`config.mk`:
```
export PLATFORM = ihp-sg13g2
export DESIGN_NAME = ahb_lite_cmd_master
export DESIGN_NICKNAME = d
export VERILOG_FILES = /design/src/rtl/ahb_pkg.sv /design/src/rtl/ahb_lite_cmd_master.sv
export SDC_FILE = /design/constraint.sdc
export NUM_CORES = 1
export LEC_CHECK = 0
export BUFFER_PORTS_ARGS = -buffer_cell sg13g2_buf_2
export CAP_MARGIN = 20
export CORE_ASPECT_RATIO = 1.1
export CORE_UTILIZATION = 53
export CTS_CLUSTER_DIAMETER = 80
export DETAILED_ROUTE_END_ITERATION = 12
export PLACE_DENSITY = 0.92
export REMOVE_ABC_BUFFERS = 1
export SYNTH_ARGS = -nofsm -noshare
export SYNTH_HDL_FRONTEND = slang
export SYNTH_SLANG_ARGS = --single-unit
```
`constraint.sdc`:
```
create_clock -name HCLK -period 2 [get_ports HCLK]
set_input_delay 0.4 -clock HCLK [delete_from_list [all_inputs] [get_ports HCLK]]
set_output_delay 0.4 -clock HCLK [all_outputs]
set_load 0.05 [all_outputs]
```
`src/rtl/ahb_pkg.sv`:
```
// Shared AHB-Lite encodings used by initiators and slaves in this codebase.
package ahb_pkg;

  typedef enum logic [1:0] {
    HTRANS_IDLE   = 2'b00,
    HTRANS_BUSY   = 2'b01,
    HTRANS_NONSEQ = 2'b10,
    HTRANS_SEQ    = 2'b11
  } htrans_e;

  typedef enum logic [2:0] {
    HSIZE_BYTE = 3'b000,
    HSIZE_HALF = 3'b001,
    HSIZE_WORD = 3'b010
  } hsize_e;

  localparam logic [2:0] HBURST_SINGLE = 3'b000;

  typedef enum logic {
    HRESP_OKAY  = 1'b0,
    HRESP_ERROR = 1'b1
  } hresp_e;

  // Sizes wider than the 32-bit bus are issued as word transfers.
  function automatic logic [2:0] clamp_size(input logic [2:0] s);
    return (s > 3'd2) ? HSIZE_WORD : s;
  endfunction

endpackage

```
`src/rtl/ahb_lite_cmd_master.sv`:
```
// AHB-Lite initiator: valid/ready command stream to pipelined single transfers,
// one response per command, with wait-state and two-cycle ERROR handling.
module ahb_lite_cmd_master
  import ahb_pkg::*;
#(
  parameter int unsigned AW        = 32,
  parameter logic [3:0]  HPROT_VAL = 4'b0011
) (
  input  logic          HCLK,
  input  logic          HRESETn,
  input  logic          cmd_valid,
  output logic          cmd_ready,
  input  logic [AW-1:0] cmd_addr,
  input  logic          cmd_write,
  input  logic [2:0]    cmd_size,
  input  logic [31:0]   cmd_wdata,
  output logic          rsp_valid,
  output logic [31:0]   rsp_rdata,
  output logic          rsp_err,
  output logic          busy,
  output logic [AW-1:0] HADDR,
  output logic [1:0]    HTRANS,
  output logic          HWRITE,
  output logic [2:0]    HSIZE,
  output logic [2:0]    HBURST,
  output logic [3:0]    HPROT,
  output logic          HMASTLOCK,
  output logic [31:0]   HWDATA,
  input  logic          HREADY,
  input  logic [31:0]   HRDATA,
  input  logic          HRESP
);

  logic          a_valid_q;
  logic [AW-1:0] a_addr_q;
  logic          a_write_q;
  logic [2:0]    a_size_q;
  logic [31:0]   a_wdata_q;

  logic          d_valid_q;
  logic          d_write_q;
  logic [31:0]   d_wdata_q;

  logic          rsp_valid_q, rsp_valid_d;
  logic [31:0]   rsp_rdata_q, rsp_rdata_d;
  logic          rsp_err_q,   rsp_err_d;

  logic err_now;
  logic accept;
  logic complete;
  logic handshake;

  // First ERROR cycle cancels the pending address phase; it is retried once the error completes.
  assign err_now   = d_valid_q & (HRESP == HRESP_ERROR);
  assign accept    = a_valid_q & HREADY & ~err_now;
  assign complete  = d_valid_q & HREADY;
  assign cmd_ready = ~a_valid_q | (HREADY & ~err_now);
  assign handshake = cmd_valid & cmd_ready;

  assign HADDR     = a_addr_q;
  assign HWRITE    = a_write_q;
  assign HSIZE     = a_size_q;
  assign HTRANS    = (a_valid_q & ~err_now) ? HTRANS_NONSEQ : HTRANS_IDLE;
  assign HWDATA    = d_wdata_q;
  assign HBURST    = HBURST_SINGLE;
  assign HPROT     = HPROT_VAL;
  assign HMASTLOCK = 1'b0;

  assign busy      = a_valid_q | d_valid_q;
  assign rsp_valid = rsp_valid_q;
  assign rsp_rdata = rsp_rdata_q;
  assign rsp_err   = rsp_err_q;

  always_ff @(posedge HCLK or negedge HRESETn) begin
    if (!HRESETn) begin
      a_valid_q <= 1'b0;
      a_addr_q  <= '0;
      a_write_q <= 1'b0;
      a_size_q  <= '0;
      a_wdata_q <= '0;
    end else if (handshake) begin
      a_valid_q <= 1'b1;
      a_addr_q  <= cmd_addr;
      a_write_q <= cmd_write;
      a_size_q  <= clamp_size(cmd_size);
      a_wdata_q <= cmd_wdata;
    end else if (accept) begin
      a_valid_q <= 1'b0;
    end
  end

  always_ff @(posedge HCLK or negedge HRESETn) begin
    if (!HRESETn) begin
      d_valid_q <= 1'b0;
      d_write_q <= 1'b0;
      d_wdata_q <= '0;
    end else if (accept) begin
      d_valid_q <= 1'b1;
      d_write_q <= a_write_q;
      d_wdata_q <= a_wdata_q;
    end else if (complete) begin
      d_valid_q <= 1'b0;
    end
  end

  always_comb begin
    rsp_valid_d = complete;
    rsp_err_d   = complete & HRESP;
    rsp_rdata_d = '0;
    if (complete && !d_write_q && HRESP == HRESP_OKAY) begin
      rsp_rdata_d = HRDATA;
    end
  end

  always_ff @(posedge HCLK or negedge HRESETn) begin
    if (!HRESETn) begin
      rsp_valid_q <= 1'b0;
      rsp_rdata_q <= '0;
      rsp_err_q   <= 1'b0;
    end else begin
      rsp_valid_q <= rsp_valid_d;
      rsp_rdata_q <= rsp_rdata_d;
      rsp_err_q   <= rsp_err_d;
    end
  end

endmodule
```
==> metrics.md, run 1 <==
| Metric | Value |
|---|---|
| Worst EP arrival | just over 1 ns |
| Synth top area cells | dfrbpq_1 71%, mux2_1 18%, and2_1 3.5%, buf_16 1.9%, mux2_2 1.5% |
| Fin Hold WS | around 0.12 ns |
| Synthesized instance count | between 300 and 400 |
| Initial antenna violation count | 0 |
| CP Capture Type | primary output |
| Worst R2R Setup Slack | slightly below 0.8 ns |
| Hold Vio Cnt, Final | 0 |
| Detailed-route wire length | around 20000 µm |
| Full die area | 0.02830 mm² |
| CP required | 1.60 ns |
| Hold Path Origin | HRDATA[4] |
| Tapcell count | 0 |
| Worst r2r dst | HADDR[31] |
| Initial Utilization | a little over half |
| Die Y | ~170 µm |
| Slew Limit Fails | 0 |
| FP Rows | 36 |
| Post-cts hold buffer count | 0 |
| GRT Overall Usage | under 10% |
| Worst skew pair latency | ~0.43 ns |
| Number of diodes | 0 |
| CP Cell Sequence | nand2_2, nand2_1, nand2_1, buf_2 |
| Worst r2r src | d_valid_q |
| HP Class | primary input to register |
| GRT overflow | 0 |
| Postcts setup bufs | 0 |
| Failing checks | fanout limit |
| Worst Path Class, Setup | register to primary output |
| Final WS setup | about 0.58 ns |
| Total core area | approximately 0.017 mm² |
| # H-tree levels | 5 |
| CP max-delay cell | dfrbpq_1 |
| Pin count of the biggest net entering global routing | 17 |
| ANT nets after route | 0 |
| Worst Path Max Fanout | 5 |
| Final setup fails | 0 |
| CTS buffer count | 49 |
| Via density | between 5 and 6 |
| Post-CTS sizing | 0 |
| Netlist cell types | 22 |
| Actual slew at the worst max-slew pin | roughly 0.35 ns |
| Worst Hold Path EP | rsp_rdata[4] |
| Area growth from synthesis to layout | 29.29% |
| Max-fanout violation count | 1 |
| Number of global-route vias before repair | about 3800 |
| WL per Instance | roughly 33 µm |
| Mapped Area | between 0.009 and 0.01 mm² |
| R2R depth | 5 |
| DR iter-0 viols | 138 |
| Synth Flop Type | dfrbpq_1 |
| Setup_tns | 0 ns |
| Post-Synthesis Mean Instance Area | 29.85 µm² |
| Worst hold path stage count | 2 |
| CTS tree | done |
| Drt first pass iters | 4 |
| # port buffers | about 210 |
| Die width | ~160 µm |
| Status | finished with violations |
| Post-route cell area | roughly 0.012 mm² |
| Via count | 3348 |
| Max Cap Viol | 0 |
| Total power | 8.050 mW |
| Clock sink total | 136 |
| Detailed Place HPWL | between 15000 and 20000 µm |
| Relative slew margins | ~86% |
| Ports | around 220 |
| RD Place Congestion | roughly 0.6 |
| CP delay by family, top | flip-flops |
| CP peak stage delay | approximately 0.23 ns |
| Seq/Total Area, Yosys | 70.86% |
| PwrDens | between 600 and 700 mW/mm² |
| Final period util | 71.21% |
| RSZ-0062 raised after global routing | no |
| Longest Clk Path Bufs | 3 |
| Residual DRC | 0 |
| Cell Area, Placed | between 0.01 and 0.015 mm² |
| Yosys Warn Count | 1 |
| Buf/Inv on CP | 1 |
| Final nets | 702 |
| Most used cell, CP | nand2_1 |
| Fmax achieved | about 700 MHz |
| Most numerous cell in the Yosys netlist | dfrbpq_1 |
| Post-place setup slack | around 0.5 ns |
| Peak VDD IR | ~0.009 V |
| Type of origin of the critical path | register |
| First-pass GRT wire length | between 20000 and 30000 µm |
| Fin Clk Skew | ~0.014 ns |
| Tmin final | around 1.4 ns |
| Synth top cells by count | 136 x dfrbpq_1, 93 x mux2_1, 36 x and2_1 |
| Reg clk slew, reported paths | 0.04 ns |
| Root Driver | buf_4 |
| Leakage | about 430 nW |
| Share of layout cells above drive strength 1 | ~45% |
| Cell taking the most area after synthesis | dfrbpq_1 |
| Register bit total from synthesis | 136 |
| Post-synth top area share | between 70% and 80% |
==> flip-flops by register name (all words and copies together), names as in the netlist <==
| register | flops |
|---|---|
| rsp_valid | 1 |
| HADDR | 32 |
| a_wdata_q | 32 |
| d_write_q | 1 |
| HWRITE | 1 |
| HSIZE | 2 |
| d_valid_q | 1 |
| rsp_rdata | 32 |
| a_valid_q | 1 |
| rsp_err | 1 |
| HWDATA | 32 |
==> cell families after synthesis <==
| group | count (synthesis) | synth area share, % |
|---|---|---|
| other | 2 | 0.1544 |
| AOI/OAI and AO/OA | 3 | 0.3667 |
| muxes | 100 | 19.43 |
| buffers and inverters | 28 | 4.747 |
| DFF | 136 | 70.86 |
| and+or+nand+nor | 46 | 4.438 |
==> cell usage in the layout, fill, tap and decap left out, drive strengths merged <==
cell    count
nand3       1
buf       298
or2         2
and3        1
nand2       3
nor2        2
dfrbpq    136
nor2b       1
and2       36
o21ai       1
mux2      100
tielo       8
tiehi       2
a21o        2
inv        10
==> metal layers <==
layer	vias to the layer above	wire [µm]	track usage, %
Metal5	-	0	0
Metal4	0	380	0.2835
Metal3	54	8385	14.49
Metal2	1557	11310	25.01
Metal1	1737	-	-
==> per-stage QoR <==
stage / util [%] / cells
global placement: 65.28 / 546
detailed placement: 65.28 / 546
CTS: 70.50 / 603
floorplan: - / 297
global route: 70.50 / 603
finish: 70.50 / 603
==> power breakdown <==
part	total [mW]	switching [mW]	internal, mW
combinational	1.57	0.988	0.583
clock	1.96	0.759	1.20
sequential	4.52	0.187	4.33
total	8.05	1.93	6.12
==> area by class of cell <==
cell class	instances	area (µm²)
tie cells	10	72.58
clock buffers	49	856.4
inverters	2	10.89
repair buffers	249	2232
flip-flops and latches	136	6662
fillers	691	5088
clock inverters	8	43.55
multi-input cells	149	2279
==> how the worst max path moves through the flow <==
stage / startpoint / endpoint / depth (start not counted)
after floorplan: cmd_valid / HADDR[31] / 3
after global placement: HREADY / HSIZE[1] / 6
after detailed placement: HREADY / HADDR[31] / 6
after CTS: d_valid_q / cmd_ready / 4
after global routing: d_valid_q / cmd_ready / 4
final: d_valid_q / cmd_ready / 4
No activity file was read; power rests on OpenSTA's default activity.
==> run 2: changes to the inputs <==
- CORE_UTILIZATION: 53 -> 49
- PLACE_DENSITY: 0.92 -> 0.86
- clock period: 2 -> 1.4 ns (I/O delays scaled with it)
==> run 2 against run 1 <==
The run still ends with fanout limit unresolved. Routed wire length increased by 1.8%. Power increased by 68%. Combinational power increased by 45%. Sequential share of layout area decreased by 3.3 points. Critical path type unchanged.
==> metrics.md, run 2 (synthesis results as in run 1) <==
| Metric | Value |
|---|---|
| Part of the power in registers | 47.8% (-8.4 points) |
| First-pass GRT wire length | 30430 µm (+1.9%) |
| Leakage | 502.4 nW (+17%) |
| Final period util | approximately 90% |
| Full die area | 0.03012 mm² (+6.4%) |
| CP max-delay cell | dfrbpq_1 |
| Filler cell count | 777 (+12%) |
| Final instance count without filler cells | 616 (+2.2%) |
| ANT nets after route | 0 (unchanged) |
| PwrDens | 1048 mW/mm² (+58%) |
| CTS buffer count | 49 (unchanged) |
| Most common cell after layout, fill and taps aside | buf_2 |
| Worst R2R Setup Slack | 0.27 ns (-0.51 ns) |
| Initial Utilization | 49.77% (-4.8 points) |
| Post-cts hold buffer count | 0 (unchanged) |
| Via count | 3355 (+0.21%) |
| Multi-input logic area | 0.002279 mm² (unchanged) |
| Total core area | 0.01889 mm² (+9.6%) |
| Worst Path Max Fanout | 5 (unchanged) |
| HP Class | primary input to register |
| Relative slew margins | 90.79% (+4.7 points) |
| Top sig layer | Metal4 |
| Number of global-route vias before repair | 3784 (+0.053%) |
| CP delay by family, top | flip-flops |
| Pint | 10.45 mW (+71%) |
| CP required | 1.12 ns (-0.48 ns) |
| Worst Hold Path EP | rsp_rdata[18] |
| Max-fanout violation count | 1 (unchanged) |
| Clock Power Share | 35.4% (+11 points) |
| Tmin final | around 1.3 ns |
| Slew Limit Fails | 0 (unchanged) |
| Comb power frac | 16.7% (-2.8 points) |
| RD Place Congestion | 0.5937 (-0.98%) |
| Reg clk slew, reported paths | 0.02 ns (-0.02 ns) |
| Share of layout cells above drive strength 1 | 45.62% (+0.34 points) |
| Failing checks | fanout limit |
| GRT Overall Usage | 9.226% (-0.43 points) |
| CP Capture Type | primary output |
| Buf/Inv on CP | 1 (unchanged) |
| Placed Cells | 559 (+2.4%) |
| R2R depth | 5 (unchanged) |
| Max Cap Viol | 0 (unchanged) |
| Die Y | 180.3 µm (+3.2%) |
| RSZ-0062 raised after global routing | no |
| Worst EP arrival | 0.98 ns (-0.04 ns) |
| FP Rows | 38 (+5.6%) |
| Switch share | 22.89% (-1.1 points) |
| Final setup fails | 0 (unchanged) |
| Postcts setup bufs | 0 (unchanged) |
| DR iter-0 viols | 169 (+22%) |
| Worst hold path stage count | 2 (unchanged) |
| Commonest non-fill, non-tap cells in the layout | 219 x buf_2, 136 x dfrbpq_1, 93 x mux2_1, 39 x buf_1 |
| Area growth from synthesis to layout | 37.50% |
| Switch Pwr | 3.102 mW (+60%) |
| Worst r2r dst | HWDATA[19] |
| Worst Path Class, Setup | register to primary output |
| Actual slew at the worst max-slew pin | 0.2309 ns (-0.1182 ns) |
| DRT Metal2 WL | 11860 µm (+4.9%) |
| Detailed Place HPWL | 15740 µm (-1.8%) |
| Hold Path Origin | HRDATA[18] |
| CP Cell Sequence | nand2_2, nand2_1, nand2_1, buf_2 |
| Post-CTS sizing | 0 (unchanged) |
| CP startpoint | d_valid_q |
| Fmax achieved | around 800 MHz |
| CTS tree | done |
| GRT overflow | 0 (unchanged) |
| # H-tree levels | 5 (unchanged) |
| Clock sink total | 136 (unchanged) |
| Wire length on Metal3 | 8449 µm (+0.76%) |
| Root Driver | buf_8 |
| Initial antenna violation count | 0 (unchanged) |
| # port buffers | 208 (unchanged) |
| Tapcell count | 0 (unchanged) |
| Type of origin of the critical path | register |
| Final nets | 715 (+1.9%) |
| Most used cell, CP | nand2_1 |
| Die width | 167.1 µm (+3.1%) |
| Worst r2r src | d_valid_q |
| WL per Instance | 33.18 µm (-0.36%) |
| Residual DRC | 0 (unchanged) |
| Setup_tns | 0 ns (unchanged) |
| Fin Clk Skew | 0.008442 ns (-0.005749 ns) |
| Longest Clk Path Bufs | 3 (unchanged) |
| Pin count of the biggest net entering global routing | 17 (unchanged) |
| Via density | 5.446 (-1.9%) |
| Hold Vio Cnt, Final | 0 (unchanged) |
| Metal4 wire len | 124 µm (-67%) |
| Detailed-route wire length | 20440 µm (+1.8%) |
| Status | finished with violations |
| CP peak stage delay | 0.23 ns (about the same) |
| Worst skew pair latency | 0.36 ns (-0.07 ns) |
| Number of diodes | 0 (unchanged) |
| FF/Latch Area | 0.006662 mm² (unchanged) |
| Drt first pass iters | 4 (unchanged) |
| Ports | 219 (unchanged) |
| Peak VDD IR | 0.01103 V (+22%) |
run 2: worst max path at each step:
stage / depth (start not counted) / endpoint
after floorplan: 3 / HADDR[31]
after global placement: 6 / a_wdata_q[2]
after detailed placement: 6 / a_wdata_q[2]
after CTS: 4 / cmd_ready
after global routing: 4 / cmd_ready
final: 4 / cmd_ready
run 2: stage by stage:
stage | total power, mW | area [µm²] | hold WS, ns | util [%] | setup WS [ns]
floorplan | 7.986 | 9025 | 0.2988 | - | -0.4919
global placement | 8.712 | 11380 | 0.3041 | 60.24 | 0.1788
detailed placement | 8.783 | 11380 | 0.3085 | 60.24 | 0.1569
CTS | 13.61 | 12930 | 0.05113 | 68.43 | 0.1186
global route | 13.95 | 12930 | 0.03727 | 68.43 | 0.05563
finish | 13.55 | 12930 | 0.06824 | 68.43 | 0.1448
run 2: metal layers:
metal,track usage [%],vias up
Metal1,-,1761
Metal5,0,-
Metal2,24.60,1570
Metal4,0,0
Metal3,13.59,24
run 2: power groups by stage:
stage / combinational (mW) / sequential (mW) / clock, mW
finish: 2.27 / 6.48 / 4.80
global route: 2.37 / 6.54 / 5.04
CTS: 2.29 / 6.49 / 4.83
detailed placement: 2.27 / 6.51 / 0
global placement: 2.23 / 6.48 / 0
floorplan: 0.627 / 7.36 / 0
run 2: layout make-up:
class	instances	share of cell area (%)
flip-flops and latches	136	51.54
inverters	2	0.08421
clock inverters	8	0.3368
multi-input cells	149	17.63
repair buffers	262	18.22
tie cells	10	0.5614
clock buffers	49	11.64
run 2: worst register-to-register path, stage delays in order, from the launching register on:
cell and delay, ns:
dfrbpq_1 0.23, nand2_2 0.10, nand3_1 0.10, buf_4 0.15
buf_1 0.21, mux2_1 0.21
